<file path="config.mk">
export PLATFORM = ihp-sg13g2
export DESIGN_NAME = hex_scan_ctrl_flat
export DESIGN_NICKNAME = d
export VERILOG_FILES = /design/src/rtl/hex_scan_ctrl_if.sv /design/src/rtl/hex_scan_ctrl.sv /design/src/flat_wrapper.sv
export SDC_FILE = /design/constraint.sdc
export NUM_CORES = 1
export LEC_CHECK = 0
export BUFFER_PORTS_ARGS = -buffer_cell sg13g2_buf_2
export CAP_MARGIN = 20
export CORE_ASPECT_RATIO = 1.25
export CORE_MARGIN = 22
export CORE_UTILIZATION = 54
export DETAILED_ROUTE_END_ITERATION = 12
export GPL_ROUTABILITY_DRIVEN = 0
export HOLD_SLACK_MARGIN = 0.05
export PLACE_DENSITY = 0.84
export SLEW_MARGIN = 20
export SYNTH_ARGS = -nofsm -noshare
export SYNTH_HDL_FRONTEND = slang
export SYNTH_SLANG_ARGS = --single-unit
</file>
<file path="constraint.sdc">
create_clock -name clk -period 1.51 [get_ports clk]
set_clock_uncertainty 0.05 [all_clocks]
set_input_delay 0.0755 -clock clk [delete_from_list [all_inputs] [get_ports clk]]
set_output_delay 0.0755 -clock clk [all_outputs]
set_load 0.05 [all_outputs]
</file>
<file path="src/rtl/hex_scan_ctrl_if.sv">
// hex_scan_ctrl_if: write/commit bus into the shadow digit buffer of hex_scan_ctrl.
// The master drives digit writes and commit requests; the slave reports wr_ready.
interface hex_scan_ctrl_if;
    logic       wr_valid;
    logic       wr_ready;
    logic [2:0] wr_addr;
    logic [3:0] wr_data;
    logic       commit;

    modport master (
        output wr_valid,
        output wr_addr,
        output wr_data,
        output commit,
        input  wr_ready
    );

    modport slave (
        input  wr_valid,
        input  wr_addr,
        input  wr_data,
        input  commit,
        output wr_ready
    );
endinterface

</file>
<file path="src/rtl/hex_scan_ctrl.sv">
// hex_scan_ctrl: multiplexed 8-digit seven-segment scan controller.
// Each digit gets a SHOW phase of DIV cycles followed by an all-off GUARD phase
// of GUARD cycles. Digits are written into a shadow buffer and copied into the
// displayed (active) buffer only at a frame boundary, so a frame never mixes
// old and new digits.
// Optional feature: define HEX_SCAN_LZB_EN to enable leading-zero blanking.
module hex_scan_ctrl #(
    parameter int DIV   = 50000,
    parameter int GUARD = 16
) (
    input  logic                  clk,
    input  logic                  rst,
    hex_scan_ctrl_if.slave        wr_bus,
    input  logic [7:0]            blank,
    output logic [6:0]            hex,
    output logic [7:0]            hex_on,
    output logic [2:0]            digit_idx,
    output logic                  frame_done
);

    localparam logic [15:0] DIV_LAST   = 16'(DIV - 1);
    localparam logic [15:0] GUARD_LAST = 16'(GUARD - 1);

    typedef enum logic [0:0] {
        ST_SHOW  = 1'b0,
        ST_GUARD = 1'b1
    } state_t;

    // Active-low segment decode {g,f,e,d,c,b,a} for one hex nibble.
    function automatic logic [6:0] seg_decode(input logic [3:0] nib);
        logic [6:0] seg;
        case (nib)
            4'h0:    seg = 7'b1000000;
            4'h1:    seg = 7'b1111001;
            4'h2:    seg = 7'b0100100;
            4'h3:    seg = 7'b0110000;
            4'h4:    seg = 7'b0011001;
            4'h5:    seg = 7'b0010010;
            4'h6:    seg = 7'b0000010;
            4'h7:    seg = 7'b1111000;
            4'h8:    seg = 7'b0000000;
            4'h9:    seg = 7'b0010000;
            4'hA:    seg = 7'b0001000;
            4'hB:    seg = 7'b0000011;
            4'hC:    seg = 7'b1000110;
            4'hD:    seg = 7'b0100001;
            4'hE:    seg = 7'b0000110;
            4'hF:    seg = 7'b0001110;
            default: seg = 7'b1111111;
        endcase
        return seg;
    endfunction

    state_t      state_r;
    logic [15:0] cnt_r;
    logic [2:0]  digit_idx_r;
    logic [6:0]  hex_r;
    logic [7:0]  hex_on_r;
    logic        frame_done_r;
    logic        commit_pending_r;
    logic [3:0]  shadow_r [8];
    logic [3:0]  active_r [8];

    logic        boundary_s;
    logic [7:0]  lz_blank_s;
    logic [3:0]  cur_digit_s;
    logic [6:0]  disp_hex_s;
    logic [7:0]  disp_on_s;
`ifdef HEX_SCAN_LZB_EN
    logic        lz_run_s;
`endif

    assign hex             = hex_r;
    assign hex_on          = hex_on_r;
    assign digit_idx       = digit_idx_r;
    assign frame_done      = frame_done_r;
    assign wr_bus.wr_ready = ~commit_pending_r;

    // Frame boundary: the last GUARD cycle of digit 7.
    always_comb begin
        boundary_s = (state_r == ST_GUARD) && (cnt_r == GUARD_LAST) && (digit_idx_r == 3'd7);
    end

    // Leading-zero mask: a digit above 0 is dark when it and all digits above it are zero.
    always_comb begin
        lz_blank_s = 8'h00;
`ifdef HEX_SCAN_LZB_EN
        lz_run_s = 1'b1;
        for (int i = 7; i >= 1; i--) begin
            lz_run_s      = lz_run_s & (active_r[i] == 4'h0);
            lz_blank_s[i] = lz_run_s;
        end
`endif
    end

    // Next display pattern from the current scan position and active buffer.
    always_comb begin
        cur_digit_s = active_r[digit_idx_r];
        if ((state_r == ST_SHOW) && !blank[digit_idx_r] && !lz_blank_s[digit_idx_r]) begin
            disp_on_s  = ~(8'b0000_0001 << digit_idx_r);
            disp_hex_s = seg_decode(cur_digit_s);
        end else begin
            disp_on_s  = 8'hFF;
            disp_hex_s = 7'b1111111;
        end
    end

    // Scan FSM: SHOW/GUARD phase sequencing plus the registered display outputs.
    always_ff @(posedge clk) begin
        if (rst) begin
            state_r      <= ST_SHOW;
            cnt_r        <= 16'd0;
            digit_idx_r  <= 3'd0;
            hex_r        <= 7'b1111111;
            hex_on_r     <= 8'hFF;
            frame_done_r <= 1'b0;
        end else begin
            hex_r        <= disp_hex_s;
            hex_on_r     <= disp_on_s;
            frame_done_r <= boundary_s;
            case (state_r)
                ST_SHOW: begin
                    if (cnt_r == DIV_LAST) begin
                        state_r <= ST_GUARD;
                        cnt_r   <= 16'd0;
                    end else begin
                        cnt_r <= cnt_r + 16'd1;
                    end
                end
                ST_GUARD: begin
                    if (cnt_r == GUARD_LAST) begin
                        state_r     <= ST_SHOW;
                        cnt_r       <= 16'd0;
                        digit_idx_r <= digit_idx_r + 3'd1;
                    end else begin
                        cnt_r <= cnt_r + 16'd1;
                    end
                end
                default: begin
                    state_r     <= ST_SHOW;
                    cnt_r       <= 16'd0;
                    digit_idx_r <= 3'd0;
                end
            endcase
        end
    end

    // Shadow writes, commit request tracking and the boundary copy to the active buffer.
    always_ff @(posedge clk) begin
        if (rst) begin
            commit_pending_r <= 1'b0;
            for (int i = 0; i < 8; i++) begin
                shadow_r[i] <= 4'h0;
                active_r[i] <= 4'h0;
            end
        end else begin
            // Writes are accepted only while no commit is waiting, so the
            // shadow buffer is frozen between commit and the boundary copy.
            if (wr_bus.wr_valid && !commit_pending_r) begin
                shadow_r[wr_bus.wr_addr] <= wr_bus.wr_data;
            end else begin
                shadow_r[wr_bus.wr_addr] <= shadow_r[wr_bus.wr_addr];
            end
            if (boundary_s && commit_pending_r) begin
                commit_pending_r <= 1'b0;
                for (int i = 0; i < 8; i++) begin
                    active_r[i] <= shadow_r[i];
                end
            end else if (wr_bus.commit && !commit_pending_r) begin
                commit_pending_r <= 1'b1;
            end else begin
                commit_pending_r <= commit_pending_r;
            end
        end
    end

endmodule

</file>
<file path="src/flat_wrapper.sv">
// flat-port wrapper written by rule: the top's interface ports become plain ports
module hex_scan_ctrl_flat 
#(
    parameter int DIV   = 50000,
    parameter int GUARD = 16
)
  (clk, rst, blank, hex, hex_on, digit_idx, frame_done, wr_bus_wr_valid, wr_bus_wr_addr, wr_bus_wr_data, wr_bus_commit, wr_bus_wr_ready);
  hex_scan_ctrl_if wr_bus_i ();
  input  logic clk;
  input  logic rst;
  input  logic [7:0] blank;
  output logic [6:0] hex;
  output logic [7:0] hex_on;
  output logic [2:0] digit_idx;
  output logic frame_done;
  input wire logic [$bits(wr_bus_i.wr_valid)-1:0] wr_bus_wr_valid;
  input wire logic [$bits(wr_bus_i.wr_addr)-1:0] wr_bus_wr_addr;
  input wire logic [$bits(wr_bus_i.wr_data)-1:0] wr_bus_wr_data;
  input wire logic [$bits(wr_bus_i.commit)-1:0] wr_bus_commit;
  output wire logic [$bits(wr_bus_i.wr_ready)-1:0] wr_bus_wr_ready;
  assign wr_bus_i.wr_valid = wr_bus_wr_valid;
  assign wr_bus_i.wr_addr = wr_bus_wr_addr;
  assign wr_bus_i.wr_data = wr_bus_wr_data;
  assign wr_bus_i.commit = wr_bus_commit;
  assign wr_bus_wr_ready = wr_bus_i.wr_ready;
  hex_scan_ctrl #(.DIV(DIV), .GUARD(GUARD)) u_core (.clk(clk), .rst(rst), .wr_bus(wr_bus_i), .blank(blank), .hex(hex), .hex_on(hex_on), .digit_idx(digit_idx), .frame_done(frame_done));
endmodule
</file>
# Word level (Yosys, flattened, before mapping)
# Memory sizes are Yosys's and may differ from the RTL's. A register that Yosys moved wholly into a read port is not among the register bits.
# Index checks and enable logic that the tools add are counted.
dict set report word_totals {
  ff_bits 30
  latchBits 0
  ram_bits 64
  rom_bits 120
  out_inout_bits 20
  memories 4
}
dict set report op_classes {
  add_sub_neg 2
  n_mul 0
  div_mod_pow 0
  magnitude_cmp 1
  n_eq_ne 4
  n_shift 1
  mux 36
  bitwise_logic 13
  n_reduce_logical 15
}
# memory depth width read_ports rd_ports_with_merged_regs wr line_no
set memory_table {}
lappend memory_table {{(name not given)} 16 7 1 1 0 hex_scan_ctrl.sv:32} ;# case (nib)
lappend memory_table {u_core.active_r 8 4 1 1 8 hex_scan_ctrl.sv:62} ;# logic [3:0] active_r [8];
lappend memory_table {u_core.shadow_r 8 4 8 0 8 hex_scan_ctrl.sv:61} ;# logic [3:0] shadow_r [8];
lappend memory_table {{(name not given)} 8 1 1 1 0 hex_scan_ctrl.sv:99} ;# if ((state_r == ST_SHOW) && !blank[digit_idx_r] && !lz_blank_s[digit_idx_r]) begin
# operator count
set op_table {}
lappend op_table {{$mux 4} 10}
lappend op_table {{$mux 16} 2}
lappend op_table {{$pmux 16 s2} 1}
lappend op_table {{$add 16x1->16 const B} 1}
lappend op_table {{$eq 16x16->1 const B} 1}
lappend op_table {{$eq 16x4->1 const B} 1}
lappend op_table {{$mux 1} 16}
lappend op_table {{$mux 3} 5}
lappend op_table {{$or 1x1->1} 9}
lappend op_table {{$not 8->8} 1}
lappend op_table {{$shl 1x3->8 const A} 1}
lappend op_table {{$logic_and 1x1->1} 7}
lappend op_table {{$lt 3x4->1 const B} 1}
lappend op_table {{$reduce_and 2->1} 2}
lappend op_table {{$reduce_or 2->1} 2}
lappend op_table {{$reduce_or 4->1} 1}
lappend op_table {{$add 3x1->3 const B} 1}
lappend op_table {{$bmux 1 s3} 1}
lappend op_table {{$eq 3x3->1 const B} 1}
lappend op_table {{$logic_not 1->1} 3}
lappend op_table {{$not 1->1} 3}
lappend op_table {{$pmux 1 s2} 1}
lappend op_table {{$ne 0x0->1} 1}

# Longest topological paths before layout
# Gate-level depths: netlist of the first run.
dict set report depth {
  ltp_word 9
  ltp_mapped 9
  depth_no_buf 5
}

# Worst setup path after synthesis of the first run
# No wires, ideal clock.
dict set report synth_timing {
  path_type {reg-to-reg}
  from {register u_core.digit_idx_r[1], in the netlist u_core.digit_idx[1]}
  to {register u_core.hex_on_r[1], in the netlist u_core.hex_on[1]}
  setup_time_ns 0.121
  arrival_time_ns 1.319
  required_time_ns 1.339
  slack_ns 0.020
  path_stages_with_launch 8
  path_buffers 2
  synth_period_minus_slack_ns 1.490
  path_cell_list {dfrbpq_1 > buf_4 > mux4_1 > mux2_1 > or3_1 > buf_1 > or2_1 > or3_1}
}
dict set report synth_via {
  elab_chain_cells 7
  elab_cells_between_ends 9
  classes_between {1 x shift; 2 x mux; 2 x bitwise; 4 x reduce/logical}
}
# item line_no
set synth_lines {}
lappend synth_lines {{from (decl)} hex_scan_ctrl.sv:56} ;# logic [2:0] digit_idx_r;
lappend synth_lines {{from (signal assigned)} hex_scan_ctrl.sv:134} ;# digit_idx_r <= digit_idx_r + 3'd1;
lappend synth_lines {{$bmux 1 s3} hex_scan_ctrl.sv:99}
lappend synth_lines {{$mux 1 (implied by the code)} hex_scan_ctrl.sv:99}
lappend synth_lines {{$logic_not 1->1} hex_scan_ctrl.sv:99}
lappend synth_lines {{$logic_and 1x1->1 (2 in a row)} hex_scan_ctrl.sv:99}
lappend synth_lines {{$not 1->1 (no source line)} --}
lappend synth_lines {{$reduce_or 2->1 (no source line)} --}
lappend synth_lines {{to (signal assigned)} hex_scan_ctrl.sv:119} ;# hex_on_r <= disp_on_s;
lappend synth_lines {{to (decl)} hex_scan_ctrl.sv:58} ;# logic [7:0] hex_on_r;
# Parallel ways exist; a longest one is shown, timed or not. The select of a mux whose other input is x is not followed.
# A chain may end at the register's enable or synchronous reset.

==> impl_metrics.xml, run 1 <==
<?xml version="1.0" encoding="UTF-8"?>
<metrics>
  <group name="clocking">
    <metric name="cts.clk_slew.worst_paths" unit="ps">30</metric>
    <metric name="clock_latency" unit="ps">300</metric>
    <metric name="cts_buffers" unit="">17</metric>
    <metric name="cts.sinks" unit="">104</metric>
    <metric name="clock_path_buffers" unit="">2</metric>
    <metric name="htreeDepth" unit="">4</metric>
    <metric name="clock_tree.root_cell" unit="">sg13g2_buf_8</metric>
    <metric name="clock_tree_from_tritoncts" unit="">built</metric>
  </group>
  <group name="placement">
    <metric name="place_worst_setup_slack" unit="ps">-25.8</metric>
    <metric name="numPlacedInstances" unit="">608</metric>
    <metric name="detailed_place.area" unit="mm²">0.0103</metric>
    <metric name="post-dp-hpwl" unit="mm">11.3</metric>
    <metric name="portBuffers" unit="">38</metric>
  </group>
  <group name="detailed_routing">
    <metric name="drc" unit="">0</metric>
    <metric name="wire_per_inst" unit="µm">22.5</metric>
    <metric name="dr_total_vias" unit="">3506</metric>
    <metric name="drt_first_iter_violations" unit="">155</metric>
    <metric name="drtPass1Iterations" unit="">4</metric>
    <metric name="wl" unit="mm">14.4</metric>
    <metric name="detail_route.vias_per_cell" unit="">5.48</metric>
    <metric name="ant_nets" unit="">0</metric>
  </group>
  <group name="sta">
    <metric name="setup_slack" unit="ps">101</metric>
    <metric name="timing.final.crit_share" unit="%">93.3</metric>
    <metric name="max-slew-margin-rel" unit="%">89.9</metric>
    <metric name="drv_slew" unit="">0</metric>
    <metric name="worst-slew-pin-transition" unit="ps">252</metric>
    <metric name="setup_viol_count_final" unit="">0</metric>
    <metric name="fin_setup_tns" unit="ps">0</metric>
    <metric name="fanout_violations" unit="">1</metric>
    <metric name="rsz0062_at_grt" unit="">no</metric>
    <metric name="min_period" unit="ps">1410</metric>
    <metric name="hold-worst-slack" unit="ps">128</metric>
    <metric name="report.final.hold_viol_count" unit="">0</metric>
    <metric name="fmax" unit="MHz">710</metric>
  </group>
  <group name="yosys">
    <metric name="synth.area.top_cells" unit="">sg13g2_dfrbpq_1, sg13g2_mux2_1, sg13g2_a21oi_2</metric>
    <metric name="synth_flop_cell" unit="">sg13g2_dfrbpq_1</metric>
    <metric name="number_of_register_bits_inferred_by_synthesis" unit="">104</metric>
    <metric name="synth_largest_type_area_fraction" unit="%">54.4</metric>
    <metric name="synth_commonest_cells" unit="">sg13g2_dfrbpq_1, sg13g2_nand2_1, sg13g2_nor2b_1</metric>
    <metric name="synthCells" unit="">471</metric>
    <metric name="synth.most_common_cell" unit="">sg13g2_dfrbpq_1</metric>
    <metric name="yosysSeqAreaShare" unit="%">54.4</metric>
    <metric name="syn-cell-area" unit="mm²">0.00937</metric>
    <metric name="syn-mean-instance-area" unit="µm²">19.9</metric>
    <metric name="yosysWarnings" unit="">1</metric>
    <metric name="synth_largest_area_cell" unit="">sg13g2_dfrbpq_1</metric>
    <metric name="synth_cell_type_count" unit="">35</metric>
  </group>
  <group name="final_layout">
    <metric name="antenna_cells" unit="">0</metric>
    <metric name="layout-drive-gt1-share" unit="%">20.2</metric>
    <metric name="fin_cells" unit="">640</metric>
    <metric name="fillerInstances" unit="">768</metric>
    <metric name="area_growth_syn_to_layout" unit="%">20.0</metric>
    <metric name="finalNetCount" unit="">653</metric>
    <metric name="stdcell_area" unit="mm²">0.0112</metric>
    <metric name="multi_input_comb_area" unit="mm²">0.00380</metric>
    <metric name="finish.utilization" unit="%">66.6</metric>
    <metric name="area.sequential" unit="mm²">0.00510</metric>
  </group>
  <group name="worst_setup_path">
    <metric name="setup.worst_path.end_class" unit="">flip-flop</metric>
    <metric name="startpoint" unit="">u_core.cnt_r[9]</metric>
    <metric name="reg2reg_from" unit="">u_core.cnt_r[9]</metric>
    <metric name="critical_path_peak_fanout" unit="">8</metric>
    <metric name="worst-endpoint-arrival" unit="ps">1530</metric>
    <metric name="start_kind" unit="">flip-flop</metric>
    <metric name="worst_ep_required_time" unit="ps">1630</metric>
    <metric name="worst_r2r_path_depth" unit="">8</metric>
    <metric name="crit_path_category" unit="">reg2reg</metric>
  </group>
  <group name="global_route">
    <metric name="grt_pass1_vias" unit="">3689</metric>
    <metric name="pin_count_of_the_biggest_net_entering_global_routing" unit="">17</metric>
    <metric name="global_route.usage.total" unit="%">6.63</metric>
    <metric name="grt.overflow.total" unit="">0</metric>
    <metric name="grt_antenna_before_repair" unit="">0</metric>
    <metric name="grt_first_pass_wirelength" unit="mm">23.3</metric>
  </group>
  <group name="outcome">
    <metric name="violations" unit="">max-fanout violations</metric>
    <metric name="run_status" unit="">complete, but fails checks</metric>
  </group>
  <group name="floorplan">
    <metric name="dieWidth" unit="µm">162</metric>
    <metric name="die_h" unit="µm">191</metric>
    <metric name="num_tap_cells" unit="">0</metric>
    <metric name="initial_utilization" unit="%">55.5</metric>
    <metric name="core_region_area" unit="mm²">0.0169</metric>
    <metric name="placementRows" unit="">38</metric>
    <metric name="fp.dieArea" unit="mm²">0.0310</metric>
    <metric name="top_level_ports" unit="">39</metric>
  </group>
  <group name="power">
    <metric name="power.leakage" unit="nW">426</metric>
    <metric name="p_total" unit="mW">6.29</metric>
    <metric name="power.density_cell_area" unit="mW/mm²">560</metric>
    <metric name="vdd_ir_drop_max" unit="mV">8.22</metric>
  </group>
  <group name="job">
    <metric name="max_cap_violations" unit="">0</metric>
  </group>
  <group name="min_path">
    <metric name="min-delay-start" unit="">wr_bus_wr_addr[2]</metric>
    <metric name="min_path_cells" unit="">3</metric>
    <metric name="timing.hold.worst.class" unit="">in2reg</metric>
  </group>
</metrics>
## layout make-up
| type | instances | area share, % |
|---|---|---|
| clock inverters | 8 | 0.387 |
| repair buffers | 83 | 6.79 |
| multi-input cells | 317 | 33.8 |
| inverters | 7 | 0.355 |
| clock buffers | 17 | 6.66 |
| tie cells | 104 | 6.71 |
| flip-flops and latches | 104 | 45.3 |
## power breakdown
part	total, mW	internal [mW]	switching (mW)
logic	0.170	0.0594	0.110
clock network	2.39	1.60	0.786
registers	3.73	3.72	0.0131
## worst max-delay path, cell delays in order (launching register included)
cell and delay [ps]:
sg13g2_dfrbpq_1 230, sg13g2_nor4_2 180, sg13g2_nand3b_1 190, sg13g2_nor4_2 160
sg13g2_buf_8 130, sg13g2_buf_2 80, sg13g2_buf_4 120, sg13g2_nand2_1 70
sg13g2_a21oi_1 70
## cells by family (layout without fill, tap and decap cells)
| kind of cell | after synthesis | in the layout | share of synthesized area, % |
|---|---|---|---|
| simple gates | 198 | 198 | 19.3 |
| flops | 104 | 104 | 54.4 |
| compound gates | 51 | 51 | 6.64 |
| buf+inv | 49 | 115 | 5.09 |
| mux | 48 | 48 | 11.4 |
| xor+xnor | 20 | 20 | 3.10 |
| other cells | 1 | 104 | 0.0774 |
## state kept, by name, indices dropped and copies added (netlist names), named ones only
signal and count:
u_core.state_r 1, u_core.commit_pending_r 1, u_core.digit_idx 3, u_core.hex_on 8, u_core.active_r 32, u_core.shadow_r 32, u_core.hex 7, u_core.cnt_r 16
u_core.frame_done 1
## routing by layer
metal	vias up	track usage (%)	wire length, µm
Metal4	2	0.118	430
Metal2	1555	17.9	8150
Metal3	64	9.51	5790
Metal5	-	0	7
Metal1	1885	-	-
## layout by cell type, fill, tap and decap left out, types with 3 or more instances in the layout
cell and n:
sg13g2_and4_1 3, sg13g2_dfrbpq_1 103, sg13g2_mux4_1 10, sg13g2_a21oi_2 29
sg13g2_nor4_2 3, sg13g2_a21oi_1 15, sg13g2_and2_1 10, sg13g2_mux2_1 38
sg13g2_nor3_1 4, sg13g2_xnor2_1 7, sg13g2_buf_16 16, sg13g2_dlygate4sd3_1 6
sg13g2_nor2_1 31, sg13g2_o21ai_1 6, sg13g2_nand3_1 6, sg13g2_inv_1 14
sg13g2_tiehi 104, sg13g2_xor2_1 13, sg13g2_nand2b_1 8, sg13g2_nand2_1 48
sg13g2_buf_1 32, sg13g2_buf_2 42, sg13g2_nand2_2 29, sg13g2_nand4_1 3
sg13g2_nor2b_1 40
## what timing repair did
| action | in CTS | in global routing |
|---|---|---|
| hold buffers | 6 | 0 |
| setup buffers | 0 | 1 |
| hold endpoints to repair | 39 | 0 |
| endpoints found under the setup margin | 8 | 18 |
| gates resized for setup | 1 | 4 |
| pin swaps | 0 | 5 |
## final timing paths
| check | end | slack, ps |
|---|---|---|
| worst max-delay path | u_core.active_r[4][2] | 100 |
| worst min-delay path | u_core.shadow_r[7][3] | 130 |
| worst max register to register | u_core.active_r[4][2] | 100 |
| worst min register to register | u_core.active_r[1][0] | 250 |
No activity file was read; power rests on OpenSTA's default activity.
==> run 2, diff against run 1 <==
Settings changed: CORE_ASPECT_RATIO 1.25 to not set, GPL_ROUTABILITY_DRIVEN 0 to not set.
==> run 2 against run 1 <==
Highest routed layer is now Metal4. Power decreased by 15%. Via count decreased by 3.5%. Cell area decreased by 2.8%. Count of clock-buffer cells in the layout unchanged. The run still ends with max-fanout violations unresolved. Largest power group unchanged. Combinational power about the same. Utilization decreased by 1.9 points.
==> impl_metrics.xml, run 2 (synthesis gave the netlist of run 1 again) <==
<?xml version="1.0" encoding="UTF-8"?>
<metrics>
  <group name="outcome">
    <metric name="run_status" unit="">complete, but fails checks</metric>
    <metric name="violations" unit="">max-fanout violations</metric>
  </group>
  <group name="clocking">
    <metric name="clock_tree.root_cell" unit="">sg13g2_buf_4</metric>
    <metric name="clock_latency" unit="ps">340</metric>
    <metric name="htreeDepth" unit="">4</metric>
    <metric name="cts.sinks" unit="">104</metric>
    <metric name="cts_buffers" unit="">17</metric>
    <metric name="clock_tree_from_tritoncts" unit="">built</metric>
    <metric name="cts.clk_slew.worst_paths" unit="ps">40</metric>
    <metric name="clock_path_buffers" unit="">2</metric>
  </group>
  <group name="detailed_routing">
    <metric name="detailroute.wirelength.metal3" unit="mm">5.99</metric>
    <metric name="detailroute.wirelength.metal4" unit="µm">294</metric>
    <metric name="drtPass1Iterations" unit="">4</metric>
    <metric name="wl_metal2" unit="mm">7.84</metric>
    <metric name="drt_first_iter_violations" unit="">150</metric>
    <metric name="dr_total_vias" unit="">3385</metric>
    <metric name="wl" unit="mm">14.1</metric>
    <metric name="wire_per_inst" unit="µm">22.0</metric>
    <metric name="drc" unit="">0</metric>
    <metric name="detail_route.vias_per_cell" unit="">5.27</metric>
    <metric name="ant_nets" unit="">0</metric>
  </group>
  <group name="sta">
    <metric name="setup_viol_count_final" unit="">0</metric>
    <metric name="hold-worst-slack" unit="ps">133</metric>
    <metric name="max-slew-margin-rel" unit="%">89.8</metric>
    <metric name="worst-slew-pin-transition" unit="ps">255</metric>
    <metric name="drv_slew" unit="">0</metric>
    <metric name="min_period" unit="ps">1450</metric>
    <metric name="timing.final.crit_share" unit="%">96.2</metric>
    <metric name="fanout_violations" unit="">1</metric>
    <metric name="fmax" unit="MHz">689</metric>
    <metric name="report.final.hold_viol_count" unit="">0</metric>
  </group>
  <group name="placement">
    <metric name="numPlacedInstances" unit="">607</metric>
    <metric name="portBuffers" unit="">38</metric>
    <metric name="final_weighted_congestion_in_routability_driven_placement" unit="">0.557</metric>
    <metric name="post-dp-hpwl" unit="mm">11.1</metric>
  </group>
  <group name="final_layout">
    <metric name="finalNetCount" unit="">655</metric>
    <metric name="antenna_cells" unit="">0</metric>
    <metric name="layout_common_cells" unit="">sg13g2_dfrbpq_1, sg13g2_tiehi, sg13g2_nand2_1, sg13g2_buf_2, sg13g2_nor2b_1</metric>
    <metric name="area_growth_syn_to_layout" unit="%">16.6</metric>
    <metric name="fin_cells" unit="">642</metric>
    <metric name="finish.utilization" unit="%">64.7</metric>
    <metric name="layout-drive-gt1-share" unit="%">20.2</metric>
    <metric name="reg.largest.list" unit="">u_core.active_r (32), u_core.shadow_r (32), u_core.cnt_r (16)</metric>
  </group>
  <group name="power">
    <metric name="vdd_ir_drop_max" unit="mV">6.76</metric>
    <metric name="power.density_cell_area" unit="mW/mm²">490</metric>
    <metric name="power.leakage" unit="nW">432</metric>
    <metric name="p_total" unit="mW">5.36</metric>
  </group>
  <group name="global_route">
    <metric name="grt_pass1_vias" unit="">3558</metric>
    <metric name="global_route.usage.total" unit="%">6.46</metric>
    <metric name="pin_count_of_the_biggest_net_entering_global_routing" unit="">17</metric>
    <metric name="grt_first_pass_wirelength" unit="mm">22.5</metric>
    <metric name="grt.overflow.total" unit="">0</metric>
    <metric name="grt_antenna_before_repair" unit="">0</metric>
  </group>
  <group name="worst_setup_path">
    <metric name="crit_path_category" unit="">reg2reg</metric>
    <metric name="worst_ep_required_time" unit="ps">1670</metric>
    <metric name="critical_path_peak_fanout" unit="">8</metric>
    <metric name="start_kind" unit="">flip-flop</metric>
    <metric name="setup.worst_path.end_class" unit="">flip-flop</metric>
    <metric name="worst-endpoint-arrival" unit="ps">1620</metric>
  </group>
  <group name="floorplan">
    <metric name="dieWidth" unit="µm">176</metric>
    <metric name="num_tap_cells" unit="">0</metric>
    <metric name="die_h" unit="µm">176</metric>
    <metric name="top_level_ports" unit="">39</metric>
    <metric name="core_region_area" unit="mm²">0.0169</metric>
    <metric name="placementRows" unit="">34</metric>
    <metric name="initial_utilization" unit="%">55.4</metric>
    <metric name="fp.dieArea" unit="mm²">0.0309</metric>
  </group>
  <group name="job">
    <metric name="max_cap_violations" unit="">0</metric>
  </group>
  <group name="min_path">
    <metric name="timing.hold.worst.class" unit="">in2reg</metric>
  </group>
</metrics>
[run 2: cell types whose count changed in the layout (fill, tap and decap cells not counted), moves of 2 or more]
cell and delta:
sg13g2_buf_2 +2, sg13g2_buf_1 -2, sg13g2_buf_16 -16, sg13g2_buf_8 +16, sg13g2_dlygate4sd3_1 +2
[run 2: final cells by class]
type / count / area, µm²
clock buffer: 17 / 392
clock inverter: 8 / 43.5
fill: 823 / 5970
inverter: 7 / 39.9
multi-input combinational: 317 / 3790
sequential: 104 / 5090
tie: 104 / 755
timing repair buffer: 85 / 809
[run 2: metrics by stage]
| step | setup WS, ps | cell area, µm² | TNS (ps) |
|---|---|---|---|
| final | 57.9 | 10900 | 0 |
| after global routing | -18.1 | 10900 | -39.4 |
| after CTS | 24.0 | 10900 | 0 |
| after detailed placement | 45.1 | 10300 | 0 |
| after global placement | 128 | 10300 | 0 |
| after floorplan | 19.9 | 10100 | 0 |
[run 2: final timing paths]
kind,from,endpoint,slack (ps),depth (start not counted)
max reg2reg,u_core.cnt_r[8],u_core.active_r[5][1],60,7
min reg2reg,u_core.shadow_r[0][3],u_core.active_r[0][3],240,2
min,wr_bus_wr_addr[0],u_core.shadow_r[6][3],130,4
max,u_core.cnt_r[8],u_core.active_r[5][1],60,7
[run 2: layer usage]
metal   vias up  GRT usage [%]  part of all wire [%]
Metal2     1447           16.9                    56
Metal4        0         0.0443                   2.1
Metal5        -              0                     0
Metal1     1884              -                     -
Metal3       54           9.76                    42
[run 2: repair_timing]
item / in CTS / in global routing
setup buffers: 0 / 2
resized for setup: 0 / 1
setup endpoints to repair: 0 / 17
hold endpoints to repair: 48 / 6
hold buffers: 6 / 2
[run 2: worst max-delay path, cell delays in order, from the launching register on]
cell,delay [ps]
sg13g2_dfrbpq_1,230
sg13g2_nor4_2,180
sg13g2_nand3b_1,200
sg13g2_nor4_2,210
sg13g2_buf_8,140
sg13g2_buf_1,170
sg13g2_nand2_2,90
sg13g2_a21oi_2,70
[run 2: where the power goes]
group	switching [mW]	internal, mW
clock	0.644	0.816
combinational	0.111	0.0622
sequential	0.0136	3.71
total	0.768	4.59
==> run 3, diff against run 2 <==
Settings changed: PLACE_DENSITY 0.84 to not set, PLACE_DENSITY_LB_ADDON set to 0.15.
==> run 3 against run 2 <==
The run still ends with max-fanout violations unresolved. Combinational power fell by 2%. Die area unchanged. Sequential share of layout area increased by 0.31 points. Worst setup slack gained 36 ps. Fmax rose by 2.5%. Critical path type unchanged. Largest power group unchanged. Highest routed layer unchanged.
==> impl_metrics.xml, run 3 (synthesis gave the netlist of run 1 again) <==
<?xml version="1.0" encoding="UTF-8"?>
<metrics>
  <group name="outcome">
    <metric name="run_status" unit="">complete, but fails checks</metric>
    <metric name="violations" unit="">max-fanout violations</metric>
  </group>
  <group name="clocking">
    <metric name="htreeDepth" unit="">4</metric>
    <metric name="cts.clk_slew.worst_paths" unit="ps">40</metric>
    <metric name="clock_path_buffers" unit="">2</metric>
    <metric name="cts_buffers" unit="">17</metric>
    <metric name="cts_repair_resize_count" unit="">0</metric>
    <metric name="clock_latency" unit="ps">340</metric>
    <metric name="cts.sinks" unit="">104</metric>
    <metric name="clock_tree.root_cell" unit="">sg13g2_buf_4</metric>
    <metric name="clock_tree_from_tritoncts" unit="">built</metric>
  </group>
  <group name="global_route">
    <metric name="global_route.usage.total" unit="%">6.48</metric>
    <metric name="grt.overflow.total" unit="">0</metric>
    <metric name="grt_antenna_before_repair" unit="">0</metric>
    <metric name="grt_first_pass_wirelength" unit="mm">23.1</metric>
    <metric name="grt_pass1_vias" unit="">3669</metric>
    <metric name="pin_count_of_the_biggest_net_entering_global_routing" unit="">17</metric>
  </group>
  <group name="detailed_routing">
    <metric name="dr_total_vias" unit="">3377</metric>
    <metric name="wl_metal2" unit="mm">7.79</metric>
    <metric name="ant_nets" unit="">0</metric>
    <metric name="wl" unit="mm">14.2</metric>
    <metric name="detailroute.wirelength.metal4" unit="µm">72</metric>
    <metric name="detailroute.wirelength.metal3" unit="mm">6.37</metric>
    <metric name="detail_route.vias_per_cell" unit="">5.31</metric>
    <metric name="highest_layer" unit="">Metal4</metric>
    <metric name="drc" unit="">0</metric>
    <metric name="wire_per_inst" unit="µm">22.4</metric>
    <metric name="drtPass1Iterations" unit="">4</metric>
    <metric name="drt_first_iter_violations" unit="">102</metric>
  </group>
  <group name="final_layout">
    <metric name="finalNetCount" unit="">649</metric>
    <metric name="area.sequential" unit="mm²">0.00509</metric>
    <metric name="reg.largest.list" unit="">u_core.active_r (32), u_core.shadow_r (32), u_core.cnt_r (16)</metric>
    <metric name="fillerInstances" unit="">841</metric>
    <metric name="area_growth_syn_to_layout" unit="%">15.8</metric>
    <metric name="layout-drive-gt1-share" unit="%">20.0</metric>
    <metric name="layout_common_cells" unit="">sg13g2_dfrbpq_1, sg13g2_tiehi, sg13g2_nand2_1, sg13g2_buf_2, sg13g2_nor2b_1</metric>
    <metric name="multi_input_comb_area" unit="mm²">0.00379</metric>
    <metric name="antenna_cells" unit="">0</metric>
  </group>
  <group name="power">
    <metric name="p_total" unit="mW">5.37</metric>
    <metric name="power_frac_clock" unit="%">27.5</metric>
    <metric name="p_seq_share" unit="%">69.4</metric>
    <metric name="power.switching" unit="mW">0.785</metric>
    <metric name="intPower" unit="mW">4.59</metric>
    <metric name="power.density_cell_area" unit="mW/mm²">495</metric>
    <metric name="vdd_ir_drop_max" unit="mV">7.11</metric>
    <metric name="swShare" unit="%">14.6</metric>
    <metric name="comb_power_share" unit="%">3.1</metric>
    <metric name="power.leakage" unit="nW">430</metric>
  </group>
  <group name="floorplan">
    <metric name="placementRows" unit="">34</metric>
    <metric name="dieWidth" unit="µm">176</metric>
    <metric name="initial_utilization" unit="%">55.4</metric>
    <metric name="fp.dieArea" unit="mm²">0.0309</metric>
    <metric name="die_h" unit="µm">176</metric>
    <metric name="num_tap_cells" unit="">0</metric>
    <metric name="top_level_ports" unit="">39</metric>
    <metric name="core_region_area" unit="mm²">0.0169</metric>
  </group>
  <group name="worst_setup_path">
    <metric name="setup.worst_path.end_class" unit="">flip-flop</metric>
    <metric name="crit_chain" unit="">nor4_2, nand3b_1, or4_2, buf_1, nand2_1, a21oi_2</metric>
    <metric name="worst_ep_required_time" unit="ps">1670</metric>
    <metric name="critical_path_peak_fanout" unit="">8</metric>
    <metric name="start_kind" unit="">flip-flop</metric>
    <metric name="cpPeakStageDelay" unit="ps">340</metric>
    <metric name="crit_path_category" unit="">reg2reg</metric>
    <metric name="critical-path-slowest-cell" unit="">sg13g2_or4_2</metric>
    <metric name="worst-endpoint-arrival" unit="ps">1580</metric>
  </group>
  <group name="sta">
    <metric name="report.final.hold_viol_count" unit="">0</metric>
    <metric name="max-slew-margin-rel" unit="%">89.7</metric>
    <metric name="worst-slew-pin-transition" unit="ps">259</metric>
    <metric name="fmax" unit="MHz">706</metric>
    <metric name="min_period" unit="ps">1420</metric>
    <metric name="timing.final.crit_share" unit="%">93.8</metric>
    <metric name="rsz0062_at_grt" unit="">no</metric>
    <metric name="drv_slew" unit="">0</metric>
    <metric name="setup_viol_count_final" unit="">0</metric>
    <metric name="fanout_violations" unit="">1</metric>
    <metric name="fin_setup_tns" unit="ps">0</metric>
  </group>
  <group name="placement">
    <metric name="portBuffers" unit="">38</metric>
    <metric name="final_weighted_congestion_in_routability_driven_placement" unit="">0.547</metric>
    <metric name="post-dp-hpwl" unit="mm">11.3</metric>
  </group>
  <group name="job">
    <metric name="max_cap_violations" unit="">0</metric>
  </group>
  <group name="min_path">
    <metric name="timing.hold.worst.class" unit="">in2reg</metric>
  </group>
</metrics>
==> run 3: area by class of cell <==
class / count / area share (%)
Multi-Input combinational cell: 317 / 34.9
Tie cell: 104 / 6.95
Timing Repair Buffer: 79 / 6.80
Clock buffer: 17 / 3.61
Sequential cell: 104 / 46.9
Clock inverter: 8 / 0.401
Inverter: 7 / 0.368
==> run 3: per-layer routing <==
layer   GRT usage, %  up-vias
Metal5             0        -
Metal4             0        0
Metal3          10.3       24
Metal2          16.3     1485
Metal1             -     1868
==> run 3: worst max-delay path: cells and delay by family (launching register included) <==
kind            cells  cell delay, ps
compound gates      1              60
buf+inv             1             170
flops               1             230
simple gates        4             780
==> run 3: timing repair <==
action / 4_1_cts / 5_1_grt
endpoints found under the setup margin: 0 / 10
hold buffers: 6 / 0
endpoints found under the hold margin: 37 / 0
setup buffers: 0 / 0
==> run 3: worst paths after layout <==
path / start / end / slack [ps] / depth (start not counted)
max: u_core.cnt_r[8] / u_core.active_r[3][3] / 90 / 6
min: wr_bus_wr_addr[2] / u_core.shadow_r[7][3] / 80 / 3
max reg2reg: u_core.cnt_r[8] / u_core.active_r[3][3] / 90 / 6
min reg2reg: u_core.shadow_r[6][3] / u_core.active_r[6][3] / 250 / 2
==> run 3: power by group through the flow <==
stage               clock network [mW]  registers (mW)  logic [mW]
floorplan                            0            3.78      0.0969
global placement                     0            3.77       0.153
detailed placement                   0            3.77       0.156
CTS                               1.51            3.73       0.166
global route                      1.61            3.73       0.188
finish                            1.48            3.73       0.169
==> run 3: per-stage QoR <==
stage	area [µm²]	std cells	hold WS [ps]	setup WS, ps	util (%)
floorplan	10100	574	136	19.9	-
global placement	10300	605	203	164	61.1
detailed placement	10300	605	213	108	61.1
CTS	10900	636	72.5	90.1	64.2
global route	10900	636	73.2	7.19	64.2
finish	10900	636	81.5	93.8	64.2
